### src/rtl/coeff_load_ctrl_if.sv
//------------------------------------------------------------------------------
// coeff_load_ctrl_if : host handshake and coefficient-RAM write bus
// Revision: 1.0
//------------------------------------------------------------------------------
`default_nettype none

interface coeff_load_ctrl_if;
  logic        iStart;
  logic        iCoeffValid;
  logic [15:0] iCoeffData;
  logic        oCoeffReady;
  logic        oCoeffiUpdateFlag;
  logic        oCsnRam;
  logic        oWrnRam;
  logic [3:0]  oAddrRam;
  logic [5:0]  oNumOfCoeff;
  logic [15:0] oWrDtRam;
  logic        oBusy;
  logic        oDone;

  modport slave (
    input  iStart, iCoeffValid, iCoeffData,
    output oCoeffReady, oCoeffiUpdateFlag, oCsnRam, oWrnRam,
           oAddrRam, oNumOfCoeff, oWrDtRam, oBusy, oDone
  );

  modport master (
    output iStart, iCoeffValid, iCoeffData,
    input  oCoeffReady, oCoeffiUpdateFlag, oCsnRam, oWrnRam,
           oAddrRam, oNumOfCoeff, oWrDtRam, oBusy, oDone
  );
endinterface

`default_nettype wire

### src/rtl/coeff_load_ctrl.sv
//------------------------------------------------------------------------------
// coeff_load_ctrl : loads FIR coefficients from a host into a 4x10 RAM,
//                   zero-padding unused slots. Option: COEFF_SYMMETRIC_EN
// Revision: 1.0
//------------------------------------------------------------------------------
`default_nettype none

module coeff_load_ctrl #(
  parameter int NUM_TAPS  = 33,
  parameter int NUM_SLOTS = 40
) (
  input  logic              iClk_12M,
  input  logic              iRsn,
  coeff_load_ctrl_if.slave  bus
);

`ifdef COEFF_SYMMETRIC_EN
  localparam int HOST_WORDS = (NUM_TAPS + 1) / 2;
  localparam int HW         = (HOST_WORDS > 1) ? $clog2(HOST_WORDS) : 1;
`else
  localparam int HOST_WORDS = NUM_TAPS;
`endif

  localparam logic [5:0] c_taps  = 6'(NUM_TAPS);
  localparam logic [5:0] c_slots = 6'(NUM_SLOTS);
  localparam logic [5:0] c_host  = 6'(HOST_WORDS);

  typedef enum logic [1:0] {
    S_IDLE = 2'd0,
    S_LOAD = 2'd1,
    S_PAD  = 2'd2,
    S_DONE = 2'd3
  } state_t;

  state_t      r_state;
  state_t      w_next;
  logic [5:0]  r_idx;
  logic        w_ready;
  logic        w_issue;
  logic [15:0] w_data;
  logic [5:0]  w_mod;
  logic [3:0]  w_addr;

  logic        r_csn;
  logic        r_wrn;
  logic [3:0]  r_addr;
  logic [5:0]  r_num;
  logic [15:0] r_wdata;

`ifdef COEFF_SYMMETRIC_EN
  logic [15:0] r_half [HOST_WORDS];
  logic [5:0]  w_sel;

  assign w_sel = c_taps - 6'd1 - r_idx;

  always_ff @(posedge iClk_12M) begin
    if (w_ready && bus.iCoeffValid)
      r_half[r_idx[HW-1:0]] <= bus.iCoeffData;
  end
`endif

  assign w_mod  = r_idx % 6'd10;
  assign w_addr = w_mod[3:0] + 4'd1;

  // r_idx is the next slot to be written; a slot is issued on the edge that
  // accepts/generates it, and its registered write appears one cycle later.
  always_comb begin
    w_next  = r_state;
    w_ready = 1'b0;
    w_issue = 1'b0;
    w_data  = 16'h0000;
    case (r_state)
      S_IDLE: begin
        if (bus.iStart)
          w_next = S_LOAD;
      end
      S_LOAD: begin
        if (r_idx < c_host) begin
          w_ready = 1'b1;
          w_issue = bus.iCoeffValid;
          w_data  = bus.iCoeffData;
        end
`ifdef COEFF_SYMMETRIC_EN
        else if (r_idx < c_taps) begin
          w_issue = 1'b1;
          w_data  = r_half[w_sel[HW-1:0]];
        end
`endif
        if (w_issue && (r_idx == c_taps - 6'd1) && (c_taps < c_slots))
          w_next = S_PAD;
        else if (r_idx == c_slots)
          w_next = S_DONE;
      end
      S_PAD: begin
        // The cycle after the last pad issue carries the final write.
        if (r_idx < c_slots)
          w_issue = 1'b1;
        else
          w_next = S_DONE;
      end
      S_DONE: begin
        w_next = S_IDLE;
      end
      default: begin
        w_next = S_IDLE;
      end
    endcase
  end

  always_ff @(posedge iClk_12M or negedge iRsn) begin
    if (!iRsn) begin
      r_state <= S_IDLE;
      r_idx   <= 6'd0;
      r_csn   <= 1'b1;
      r_wrn   <= 1'b1;
      r_addr  <= 4'd0;
      r_num   <= 6'd0;
      r_wdata <= 16'h0000;
    end else begin
      r_state <= w_next;
      if (r_state == S_IDLE)
        r_idx <= 6'd0;
      else if (w_issue)
        r_idx <= r_idx + 6'd1;
      r_csn <= ~w_issue;
      r_wrn <= ~w_issue;
      if (w_issue) begin
        r_num   <= r_idx;
        r_addr  <= w_addr;
        r_wdata <= w_data;
      end
    end
  end

  assign bus.oCoeffReady       = w_ready;
  assign bus.oCoeffiUpdateFlag = (r_state == S_LOAD) || (r_state == S_PAD);
  assign bus.oCsnRam           = r_csn;
  assign bus.oWrnRam           = r_wrn;
  assign bus.oAddrRam          = r_addr;
  assign bus.oNumOfCoeff       = r_num;
  assign bus.oWrDtRam          = r_wdata;
  assign bus.oBusy             = (r_state != S_IDLE);
  assign bus.oDone             = (r_state == S_DONE);

endmodule

`default_nettype wire

### src/flat_wrapper.sv
// flat-port wrapper written by rule: the top's interface ports become plain ports
module coeff_load_ctrl_flat 
#(
  parameter int NUM_TAPS  = 33,
  parameter int NUM_SLOTS = 40
)
  (iClk_12M, iRsn, bus_iStart, bus_iCoeffValid, bus_iCoeffData, bus_oCoeffReady, bus_oCoeffiUpdateFlag, bus_oCsnRam, bus_oWrnRam, bus_oAddrRam, bus_oNumOfCoeff, bus_oWrDtRam, bus_oBusy, bus_oDone);
  coeff_load_ctrl_if bus_i ();
  input  logic iClk_12M;
  input  logic iRsn;
  input wire logic [$bits(bus_i.iStart)-1:0] bus_iStart;
  input wire logic [$bits(bus_i.iCoeffValid)-1:0] bus_iCoeffValid;
  input wire logic [$bits(bus_i.iCoeffData)-1:0] bus_iCoeffData;
  output wire logic [$bits(bus_i.oCoeffReady)-1:0] bus_oCoeffReady;
  output wire logic [$bits(bus_i.oCoeffiUpdateFlag)-1:0] bus_oCoeffiUpdateFlag;
  output wire logic [$bits(bus_i.oCsnRam)-1:0] bus_oCsnRam;
  output wire logic [$bits(bus_i.oWrnRam)-1:0] bus_oWrnRam;
  output wire logic [$bits(bus_i.oAddrRam)-1:0] bus_oAddrRam;
  output wire logic [$bits(bus_i.oNumOfCoeff)-1:0] bus_oNumOfCoeff;
  output wire logic [$bits(bus_i.oWrDtRam)-1:0] bus_oWrDtRam;
  output wire logic [$bits(bus_i.oBusy)-1:0] bus_oBusy;
  output wire logic [$bits(bus_i.oDone)-1:0] bus_oDone;
  assign bus_i.iStart = bus_iStart;
  assign bus_i.iCoeffValid = bus_iCoeffValid;
  assign bus_i.iCoeffData = bus_iCoeffData;
  assign bus_oCoeffReady = bus_i.oCoeffReady;
  assign bus_oCoeffiUpdateFlag = bus_i.oCoeffiUpdateFlag;
  assign bus_oCsnRam = bus_i.oCsnRam;
  assign bus_oWrnRam = bus_i.oWrnRam;
  assign bus_oAddrRam = bus_i.oAddrRam;
  assign bus_oNumOfCoeff = bus_i.oNumOfCoeff;
  assign bus_oWrDtRam = bus_i.oWrDtRam;
  assign bus_oBusy = bus_i.oBusy;
  assign bus_oDone = bus_i.oDone;
  coeff_load_ctrl #(.NUM_TAPS(NUM_TAPS), .NUM_SLOTS(NUM_SLOTS)) u_core (.iClk_12M(iClk_12M), .iRsn(iRsn), .bus(bus_i));
endmodule
### config.mk
export PLATFORM = ihp-sg13g2
export DESIGN_NAME = coeff_load_ctrl_flat
export DESIGN_NICKNAME = d
export VERILOG_FILES = /design/src/rtl/coeff_load_ctrl_if.sv /design/src/rtl/coeff_load_ctrl.sv /design/src/flat_wrapper.sv
export SDC_FILE = /design/constraint.sdc
export NUM_CORES = 1
export LEC_CHECK = 0
export BUFFER_PORTS_ARGS = -buffer_cell sg13g2_buf_1
export CORE_MARGIN = 24
export CORE_UTILIZATION = 45
export CTS_CLUSTER_DIAMETER = 150
export DETAILED_ROUTE_END_ITERATION = 7
export PLACE_DENSITY = 0.74
export SLEW_MARGIN = 10
export SYNTH_ARGS = -nofsm -noshare
export SYNTH_HDL_FRONTEND = slang
export SYNTH_SLANG_ARGS = --single-unit
### constraint.sdc
create_clock -name iClk_12M -period 3.1 [get_ports iClk_12M]
set_input_delay 0.465 -clock iClk_12M [delete_from_list [all_inputs] [get_ports iClk_12M]]
set_output_delay 0.465 -clock iClk_12M [all_outputs]
set_load 0.01 [all_outputs]
# Word level (Yosys, flattened, before mapping)
# Index checks and enable logic that the tools add are counted.
dict set report word_totals {
  output_inout_bits 32
  register_bits 35
  input_bits 20
  wordCells 41
}
dict set report classes {
  n_div 1
  order_cmp 2
  n_addsub 2
  n_eq_ne 8
  reduce_logical 6
  mux 15
  n_bitwise 1
}
# operator count
set op_table {}
lappend op_table {{two-way mux 16 bit} 2}
lappend op_table {{equality test 6 bit, second input constant} 2}
lappend op_table {{< comparator 6 bit, second input constant} 2}
lappend op_table {{two-way mux 6 bit} 2}
lappend op_table {{two-way mux 2 bit} 4}
lappend op_table {{one-hot mux 2 bit (4 select lines)} 1}
lappend op_table {{adder 6 x 1 -> 6 bit, second input constant} 1}
lappend op_table {{modulo 6 x 4 -> 6 bit, second input constant} 1}
lappend op_table {{two-way mux 1 bit} 5}
lappend op_table {{adder 4 x 1 -> 4 bit, second input constant} 1}
lappend op_table {{equality test 2 bit, second input constant} 2}
lappend op_table {{!= test 2 bit, second input constant} 2}
lappend op_table {{nonzero test 2 bit} 2}
lappend op_table {{!= test 3 x 1 -> 1 bit, second input constant} 1}
lappend op_table {{AND reduction 3 bit} 1}
lappend op_table {{equality test 2 x 1 -> 1 bit, second input constant} 1}
lappend op_table {{logical NOT 2 bit} 1}
lappend op_table {{one-hot mux 1 bit (2 select lines)} 1}
lappend op_table {{logical AND 1 bit} 1}
lappend op_table {{logical OR 1 bit} 1}
lappend op_table {{NOT 1 bit} 1}

# Depth between registers and ports, before layout
# Gate-level depths: netlist of the first run.
dict set report logic_depth {
  depth_word 6
  mapped_depth 9
}

# Worst setup path before layout of the first run
# No wires, ideal clock.
dict set report synth_path {
  path_kind {input to register}
  startpoint {input bus_iCoeffValid}
  endpoint {register u_core.r_num[5] (netlist: u_core.bus.oNumOfCoeff[5])}
  setup_ns 0.122
  arrival_ns 1.200
  required_time_ns 2.978
  cell_stages 7
  n_path_buf 3
  path_slack_ns 1.778
  cell_sequence {nand3b_1 or3_1 buf_4 nand3_1 buf_8 buf_8 mux2_1}
}
dict set report synth_via {
  elab_chain_cells 3
}
# element line
set synth_rtl {}
lappend synth_rtl {{from (decl)} flat_wrapper.sv:12} ;# input wire logic [$bits(bus_i.iCoeffValid)-1:0] bus_iCoeffValid;
lappend synth_rtl {{two-way mux 1 bit} coeff_load_ctrl.sv:78} ;# if (r_idx < c_host) begin
lappend synth_rtl {{two-way mux 1 bit} coeff_load_ctrl.sv:72} ;# case (r_state)
lappend synth_rtl {{one-hot mux 1 bit (2 select lines)} coeff_load_ctrl.sv:72}
lappend synth_rtl {{via u_core.w_issue} coeff_load_ctrl.sv:39} ;# logic w_issue;
lappend synth_rtl {{to (signal assigned)} coeff_load_ctrl.sv:128} ;# r_num <= r_idx;
lappend synth_rtl {{to (decl)} coeff_load_ctrl.sv:47} ;# logic [5:0] r_num;
# The timed path passes the listed nets, and every way through them passes these cells. The select of a mux whose other input is x is not followed.
# A chain may end at the register's enable or synchronous reset.

# Final worst setup path of the first run
dict set report layout_path {
  startpoint {register u_core.r_state[0]}
  endpoint {register u_core.r_wdata[12] (netlist: u_core.bus.oWrDtRam[12])}
}
dict set report layout_via {
  elab_chain_cells 2
  elab_cells_between_ends 4
}
# element line
set layout_rtl {}
lappend layout_rtl {{from (decl)} coeff_load_ctrl.sv:35} ;# state_t r_state;
lappend layout_rtl {{from (signal assigned)} coeff_load_ctrl.sv:120} ;# r_state <= w_next;
lappend layout_rtl {{equality test 2 bit / equality test 2 x 1 -> 1 bit (equally long branches)} coeff_load_ctrl.sv:72}
lappend layout_rtl {{one-hot mux 1 bit (2 select lines) / two-way mux 16 bit (equally long branches)} coeff_load_ctrl.sv:72}
lappend layout_rtl {{to (signal assigned)} coeff_load_ctrl.sv:130} ;# r_wdata <= w_data;
lappend layout_rtl {{to (decl)} coeff_load_ctrl.sv:48} ;# logic [15:0] r_wdata;
# Several ways; a longest one is shown, not always the timed one.

==> results of run 1 <==
-- final timing paths --
kind                                         startpoint                       to  depth (start not counted)
worst min register to register  u_core.bus.oWrDtRam[15]  u_core.bus.oWrDtRam[15]                          2
min in group asynchronous                          iRsn   u_core.bus.oWrDtRam[1]                          1
worst min-delay path            u_core.bus.oWrDtRam[15]  u_core.bus.oWrDtRam[15]                          2
worst max-delay path                  u_core.r_state[0]  u_core.bus.oWrDtRam[12]                          9
max in group asynchronous                          iRsn   u_core.bus.oWrDtRam[5]                          3
worst max register to register        u_core.r_state[0]  u_core.bus.oWrDtRam[12]                          9
-- registers in the layout, indices dropped and copies added (netlist names) --
signal and count:
u_core.r_state 2, u_core.bus.oAddrRam 4, u_core.bus.oWrDtRam 16, u_core.bus.oCsnRam 1
u_core.r_idx 6, u_core.bus.oNumOfCoeff 6
-- area by class of cell --
type                       instances  area, µm²
clock buffer                       9        131
clock inverter                     5       27.2
fill                             469       3670
inverter                          23        125
multi-input combinational        150       1530
sequential                        35       1710
timing repair buffer              77        559
-- worst max-delay path: stages (launching register included) --
cell	delay (ns)
dfrbpq_1	0.23
buf_1	0.15
nand2b_1	0.14
a21o_1	0.16
and2_1	0.15
buf_1	0.16
buf_1	0.16
buf_1	0.21
a21oi_2	0.10
o21ai_1	0.08
-- logic make-up after synthesis --
group,Yosys count,share of synthesized area
simple gates,74,0.187
buf+inv,41,0.104
compound gates,65,0.185
xor+xnor,4,0.0160
mux,7,0.0350
flops,35,0.473
-- per-stage QoR --
stage | total power, mW | hold WS [ns] | area, µm² | utilization | cells
2_1_floorplan | 1.28 | 0.303 | 3630 | - | 226
3_3_place_gp | 1.42 | 0.282 | 3930 | 0.507 | 285
3_5_place_dp | 1.42 | 0.286 | 3930 | 0.507 | 285
4_1_cts | 1.64 | 0.305 | 4090 | 0.527 | 299
5_1_grt | 1.74 | 0.327 | 4090 | 0.527 | 299
6_report | 1.62 | 0.303 | 4090 | 0.527 | 299
-- Yosys cell counts, drive strengths merged --
cell	n	area, µm²
and2	7	63.5
or2	3	27.2
a221oi	3	43.5
a22oi	2	21.7
mux2	7	127
or4	1	14.5
nand4	3	32.7
nand2b	7	63.5
inv	23	125
nand2	2	14.5
a21oi	25	281
nand3b	1	12.7
nor2	14	102
nor3	4	36.3
xor2	1	14.5
a21o	2	25.4
o21ai	33	299
nand3	22	200
buf	18	250
nor2b	5	49.0
xnor2	3	43.5
dfrbpq	35	1710
or3	5	63.5
-- report_power, final --
| part | switching, mW | internal, mW |
|---|---|---|
| clock | 0.105 | 0.111 |
| combinational | 0.297 | 0.210 |
| sequential | 0.0790 | 0.822 |
-- layer usage --
metal | global-route usage | routed length [µm]
Metal4 | 0 | 51
Metal3 | 0.0817 | 3200
Metal5 | 0 | 0
Metal2 | 0.127 | 3650
-- placed cells by master (no fill, tap or decap) --
cell,n
a21o_1,2
a21oi_1,15
a21oi_2,10
a221oi_1,3
a22oi_1,2
and2_1,7
buf_1,77
buf_4,9
dfrbpq_1,35
inv_1,28
mux2_1,7
nand2_1,2
nand2b_1,7
nand3_1,22
nand3b_1,1
nand4_1,3
nor2_1,14
nor2b_1,4
nor2b_2,1
nor3_1,4
o21ai_1,33
or2_1,3
or3_1,5
or4_1,1
xnor2_1,3
xor2_1,1
==> metrics.txt, run 1 <==
status finished clean; Max clock buf depth 2; Root Buffer buf_4; GPL Wtd Cong roughly 0.50; synth warn 1; skew final 0.00656 ns; Fmax achieved 0.598 GHz; Crit Path Max Fanout 8; largest net degree at the start of global routing 9; Ant. Diodes 0; proportion of layout cells with a drive suffix above 1 0.0669; Layout area overhead 12.9%; gr ovfl total 0; RSZ-0062 raised after global routing no; DR WL/cell approximately 23 µm; Tmin final between 1.5 and 2 ns; die area between 0.015 and 0.02 mm²; Num CTS Buffers 9; TAP cells 0; power per standard cell area just under 400 mW/mm²; Skew-Pair Late Insertion Delay between 0.2 and 0.25 ns; WS Path Type flop to flop; worst setup margin 1.43 ns; final wirelength ~6900 µm; Hold Path Class flop to flop; Period Utilization, post-route 0.540; setup tns final 0 ns; CTS sink count 35; final setup fails 0; Worst setup EP type flop; sequential-to-total area share from yosys stat 0.473; net count after synthesis roughly 250; Critical Path RT 3.19 ns; Critical Path AT approximately 1.8 ns; residual DRC count 0; max cap viols 0; starting density of the core 0.467; initial antenna violation count 0; Critical Path Source Type flop; CTS tree built; via count between 1500 and 2000; Die H ~140 µm; Mapped Avg Cell Area around 16 µm²; pre-CTS worst setup slack around 1.3 ns; First DRT Iteration DRCs about 130; Syn Std Cell Area ~0.0036 mm²; Rows 23; IO Count 52; VDD IR max ~0.0022 V; Vias per Instance between 5 and 6; Distinct cells, synth 28; htree depth 3; first-pass GRT wire length ~11000 µm; Rel. slew slack 0.896; Seq cells post-synth 35; Slew @ Worst Pin 0.261 ns; IO buf count between 50 and 60; hold buffers post-CTS 0; CORE AREA roughly 0.0078 mm²; reg2reg setup slack 1.43 ns; Horiz. Die Dim 138 µm; Clock transition at path regs around 0.04 ns; Post-CTS Repair Setup Buffers 0; final-report hold violation count 0; Layout Nets roughly 320; gr usage total 0.0509; Final ANT Viol Nets 0; number of global-route vias before repair about 1800; TritonRoute pass-1 iters 4; Detail Placement HPWL approximately 5500 µm; post-cts sizing count 0; cell leakage power 244 nW; cell count after synthesis around 230; max-fanout violation count 0; Max Slew Vio Count 0
Note: power is estimated with default switching activity, not from simulation.
==> run 2, diff against run 1 <==
Settings changed: ABC_AREA from default to 1, PLACE_DENSITY 0.74 to 0.79.
Clock period 3.1 ns to 1.5 ns, I/O delays scaled along.
==> run 2 against run 1 <==
Clock-buffer cell count did not move. Clock skew fell by 0.0027 ns. Setup slack got worse by 1.3 ns.
==> metrics.txt, run 2 <==
Rows 21 (-8.7%); reg2reg setup slack 0.14 ns (-1.28 ns); Clock transition at path regs 0.04 ns (about the same); multi-input logic area 0.00106 mm² (-31%); Hold Path Class input pin to flop; proportion of layout cells with a drive suffix above 1 0.0827 (+0.0158); net count after synthesis 222 (-9.8%); Slew @ Worst Pin 0.240 ns (-0.0215 ns); Fillers 366 (-22%); first-pass GRT wire length 9630 µm (-13%); Fmax achieved 0.736 GHz (+23%); htree depth 3 (unchanged); Critical Path AT 1.45 ns (-0.31 ns); gr ovfl total 0 (unchanged); CTS sink count 35 (unchanged); Root Buffer buf_4; pre-CTS worst setup slack 0.174 ns (-1.11 ns); most frequent cells in the layout buf_1, inv_1, dfrbpq_1, nand2_1, nand3_1; Final ANT Viol Nets 0 (unchanged); skew final 0.00389 ns (-0.00267 ns); placed cell count 262 (-8.1%); sw frac 0.297 (+0.00141); Worst setup EP type flop; Layout Nets 295 (-6.6%); Syn Std Cell Area 0.00305 mm² (-16%); final setup fails 0 (unchanged); Design Area, Final 0.00365 mm² (-11%); max reg flops 16 (unchanged); Period Utilization, post-route 0.905 (+0.366); Tmin final 1.36 ns (-0.315 ns); final-report hold violation count 0 (unchanged); Ant. Diodes 0 (unchanged); combinational share of power 0.309 (-0.003); initial antenna violation count 0 (unchanged); Critical Path RT 1.60 ns (-1.59 ns); synth top area cells dfrbpq_1, nand3_1, nand2_1, inv_1, o21ai_1; GPL Wtd Cong 0.556 (+11%); largest net degree at the start of global routing 9 (unchanged); residual DRC count 0 (unchanged); power per standard cell area 941 mW/mm² (+140%); Slowest Stage Delay on Critical Path 0.23 ns (about the same); synth warn 1 (unchanged); FF/Latch Area 0.00171 mm² (unchanged); VDD IR max 0.00449 V (+100%); most used cell, CP nand2_1; fin cells 278 (-7.0%); IO Count 52 (unchanged); Synth top area share 0.562 (+0.0892); Layout area overhead 19.6%; Top FF cell, synth dfrbpq_1; Max clock buf depth 2 (unchanged); cell count after synthesis 202 (-11%); Detail Placement HPWL 5000 µm (-8.9%); Max Slew Vio Count 0 (unchanged); Worst path slowest cell dfrbpq_1; DR WL/cell 22.2 µm (-3.8%); post-cts sizing count 0 (unchanged); Crit Path Max Fanout 7 (-1); TAP cells 0 (unchanged); sequential share of power 0.561 (+0.006); CORE AREA 0.00652 mm² (-16%); Sw Pwr 1.02 mW (+110%); cell leakage power 194 nW (-20%); Seq cells post-synth 35 (unchanged); via count 1486 (-15%); WS Path Type flop to flop; top cells by count, synth inv_1, dfrbpq_1, nand2_1, nand3_1, o21ai_1; Power Total 3.43 mW (+110%); starting density of the core 0.468 (+0.00107); hold buffers post-CTS 0 (unchanged); Die H 130 µm (-5.4%); Num CTS Buffers 9 (unchanged); Rel. slew slack 0.904 (+0.00859); CTS tree built; WHS 0.166 ns (-0.137 ns); worst setup margin 0.142 ns (-1.28 ns); Skew-Pair Late Insertion Delay 0.22 ns (about the same); max cap viols 0 (unchanged); die area 0.0170 mm² (-10%); Mapped Avg Cell Area 15.1 µm² (-5.9%); cell chain of the critical path inv_1, nand3_1, nand2_1, nand2_1, nand2_1, nand2_2, o21ai_1, nand3_1, nand2_1, nand2_2, a21oi_1; Core Util, Final 0.560 (+0.0329); status finished clean; delay-heaviest family, CP simple AND/OR/NAND/NOR gates; commonest non-fill, non-tap cell in the layout buf_1; TritonRoute pass-1 iters 4 (unchanged); IO buf count 51 (unchanged); placed cell areas 0.00348 mm² (-12%); First DRT Iteration DRCs 58 (-54%); max-fanout violation count 0 (unchanged); number of global-route vias before repair 1527 (-16%); most numerous cell in the Yosys netlist inv_1; CP bufs+invs 1 (-3); setup tns final 0 ns (unchanged); Critical Path Source Type flop; sequential-to-total area share from yosys stat 0.562 (+0.0892); Distinct cells, synth 20 (-29%); power share of the clock group 0.130 (-0.003); Vias per Instance 5.35 (-8.3%); top cell type by total area after synthesis dfrbpq_1; Horiz. Die Dim 130 µm (-5.4%); gr usage total 0.0508 (about the same); Post-CTS Repair Setup Buffers 0 (unchanged); final wirelength 6170 µm (-11%); internal power 2.41 mW (+110%)
## run 2: cell types whose count changed in the layout (fill, tap and decap cells not counted), moves of 5 or more
cell / delta
a21oi_1: -5
a21oi_2: -9
and2_1: -7
buf_1: -10
inv_1: +15
mux2_1: -7
nand2_1: +27
nand2_2: +6
nand2b_1: -5
nand3_1: +7
o21ai_1: -14
or3_1: -5
## run 2: tightest hold or removal path, stage by stage
cell     delay, ns
buf_1         0.05
nand3_1       0.04
o21ai_1       0.04
## run 2: path summary, 6_finish.rpt
kind                                         from                   endpoint  cells past startpoint
setup / recovery                  u_core.r_idx[4]     u_core.bus.oAddrRam[3]                     11
hold / removal                  bus_iCoeffData[6]     u_core.bus.oWrDtRam[6]                      3
setup reg to reg                  u_core.r_idx[4]     u_core.bus.oAddrRam[3]                     11
hold reg to reg            u_core.bus.oWrDtRam[7]     u_core.bus.oWrDtRam[7]                      2
max in group asynchronous                    iRsn  u_core.bus.oNumOfCoeff[5]                      2
min in group asynchronous                    iRsn            u_core.r_idx[0]                      1
## run 2: power by group through the flow
stage	registers, mW	logic [mW]	clock network (mW)
after global routing	1.96	1.20	0.495
after CTS	1.93	1.08	0.454
after floorplan	1.98	0.601	0
final	1.93	1.06	0.447
after detailed placement	1.94	1.07	0
after global placement	1.93	1.05	0
## run 2: kinds of logic after synthesis
kind of cell	Yosys count	share of synthesized area
and+or+nand+nor	90	0.252
buffers and inverters	46	0.0910
DFF	35	0.562
AOI/OAI and AO/OA	31	0.0952
## run 2: metal layers
layer | track usage | part of all wire | wire, µm
Metal4 | 0 | 0.00049 | 3
Metal5 | 0 | 0 | 0
Metal2 | 0.123 | 0.53 | 3280
Metal3 | 0.0849 | 0.47 | 2890
## run 2: final cells by class
| type | count | share of cell area |
|---|---|---|
| multi-input combinational | 121 | 0.290 |
| timing repair buffer | 69 | 0.138 |
| inverter | 39 | 0.0587 |
| clock inverter | 5 | 0.00746 |
| clock buffer | 9 | 0.0358 |
| sequential | 35 | 0.470 |
==> run 3, diff against run 2 <==
Settings changed: ABC_AREA 1 to 0, PLACE_DENSITY 0.79 to 0.77, SETUP_SLACK_MARGIN from default to 0.05.
==> run 3 against run 2 <==
Clock skew increased by 0.0014 ns. Combinational power about the same. Total power is 1.0% lower. Clock power about the same. Non-clock buffer count rose by 15. Highest routed layer unchanged. Die area is 12% higher.
==> metrics.txt, run 3 (same netlist as run 1, synthesis figures left out) <==
Critical Path RT 1.58 ns (-0.02 ns); Hold Path Class input pin to flop; r2r endpoint u_core.bus.oWrDtRam[3]; GPL Wtd Cong 0.496 (-11%); hold buffers post-CTS 0 (unchanged); Post-CTS Repair Setup Buffers 0 (unchanged); reg2reg setup slack 0.19 ns (+0.04 ns); skew final 0.00531 ns (+0.00142 ns); Ant. Diodes 0 (unchanged); Critical Path AT 1.40 ns (-0.05 ns); CORE AREA 0.00776 mm² (+19%); Period Utilization, post-route 0.877 (-0.0287); placed cell count 289 (+10%); gr usage total 0.0519 (+0.00101); power per standard cell area 818 mW/mm² (-13%); IO Count 52 (unchanged); Clock transition at path regs 0.04 ns (about the same); CTS sink count 35 (unchanged); Routed Metal2 length 3890 µm (+19%); Rel. slew slack 0.893 (-0.0115); hold_sp bus_iCoeffData[0]; cell leakage power 240 nW (+23%); WL Metal3 3130 µm (+8.2%); max cap viols 0 (unchanged); Worst R2R Path Depth 6 (-5); final setup fails 0 (unchanged); final-report hold violation count 0 (unchanged); Worst R2R Start u_core.r_idx[1]; Num CTS Buffers 9 (unchanged); Detail Placement HPWL 5640 µm (+13%); htree depth 3 (unchanged); final wirelength 7120 µm (+15%); Max clock buf depth 2 (unchanged); Hold EP u_core.bus.oWrDtRam[0]; Root Buffer buf_4; max reg flops 16 (unchanged); VDD IR max 0.00785 V (+75%); Die H 138 µm (+5.7%); via count 1761 (+19%); WS Path Type flop to flop; TritonRoute pass-1 iters 4 (unchanged); post-cts sizing count 0 (unchanged); initial antenna violation count 0 (unchanged); status finished clean; commonest non-fill, non-tap cell in the layout buf_1; number of global-route vias before repair 1795 (+18%); DR WL/cell 23.3 µm (+4.7%); first-pass GRT wire length 11200 µm (+16%); WHS 0.168 ns (+0.00159 ns); RSZ-0062 raised after global routing no; IO buf count 51 (unchanged); WL Metal4 96 µm (+3100%); max-fanout violation count 0 (unchanged); Fmax achieved 0.761 GHz (+3.3%); Tmin final 1.31 ns (-0.0431 ns); TAP cells 0 (unchanged); Worst setup EP type flop; Fillers 472 (+29%); Vias per Instance 5.75 (+7.7%); Slew @ Worst Pin 0.269 ns (+0.0289 ns); Critical Path Source Type flop; Skew-Pair Late Insertion Delay 0.22 ns (about the same); CTS tree built; proportion of layout cells with a drive suffix above 1 0.0817 (-0.00103); Rows 23 (+9.5%); Final ANT Viol Nets 0 (unchanged); First DRT Iteration DRCs 151 (+160%); starting density of the core 0.467 (-0.00107); die area 0.0190 mm² (+12%); Core Util, Final 0.535 (-0.0252); Layout area overhead 14.5%; hold depth 3 (unchanged); fin cells 306 (+10%); Horiz. Die Dim 138 µm (+5.7%); most frequent cells in the layout buf_1, dfrbpq_1, o21ai_1, inv_1, nand3_1; Max Slew Vio Count 0 (unchanged); largest net degree at the start of global routing 9 (unchanged); Layout Nets 323 (+9.5%); setup tns final 0 ns (unchanged); residual DRC count 0 (unchanged); gr ovfl total 0 (unchanged); Crit Path Max Fanout 7 (unchanged)
[run 3: worst max path at each step]
stage	slack [ns]	end	depth (start not counted)	from
after floorplan	0.33	u_core.bus.oNumOfCoeff[5]	8	u_core.r_idx[0]
after global placement	0.18	u_core.bus.oWrDtRam[4]	8	bus_iCoeffValid
after detailed placement	0.12	u_core.bus.oWrDtRam[6]	8	bus_iCoeffValid
after CTS	0.11	u_core.bus.oWrDtRam[3]	6	u_core.r_idx[1]
after global routing	0.08	u_core.bus.oWrDtRam[3]	6	u_core.r_idx[1]
final	0.19	u_core.bus.oWrDtRam[3]	6	u_core.r_idx[1]
[run 3: where the power goes]
| group | switching (mW) | internal [mW] |
|---|---|---|
| registers | 0.160 | 1.70 |
| logic | 0.639 | 0.452 |
| clock network | 0.217 | 0.229 |
| total | 1.02 | 2.38 |
[run 3: cell type report]
class	count	area [µm²]	share of cell area
repair buffers	84	619	0.149
inverters	23	125	0.0302
clock inverters	5	27.2	0.00656
multi-input cells	150	1530	0.370
clock buffers	9	131	0.0315
flip-flops and latches	35	1710	0.413
[run 3: routing by layer]
metal   vias up  global-route usage  part of all wire
Metal4        0                   0             0.013
Metal3       21              0.0788              0.44
Metal5        -                   0                 0
Metal2      787               0.135              0.55
Metal1      953                   -                 -
[run 3: worst max-delay path, stage by stage (launching register included)]
cell and delay [ns]:
dfrbpq_1 0.23, or4_1 0.28, o21ai_1 0.13, nor2b_2 0.19, buf_2 0.18, a21oi_2 0.05, o21ai_1 0.11
[run 3: through the flow]
step	area [µm²]	setup slack (ns)	power (mW)
6_report	4150	0.185	3.40
5_1_grt	4150	0.0819	3.62
4_1_cts	4130	0.113	3.42
3_5_place_dp	3970	0.119	2.96
3_3_place_gp	3970	0.177	2.93
2_1_floorplan	3630	0.332	2.64
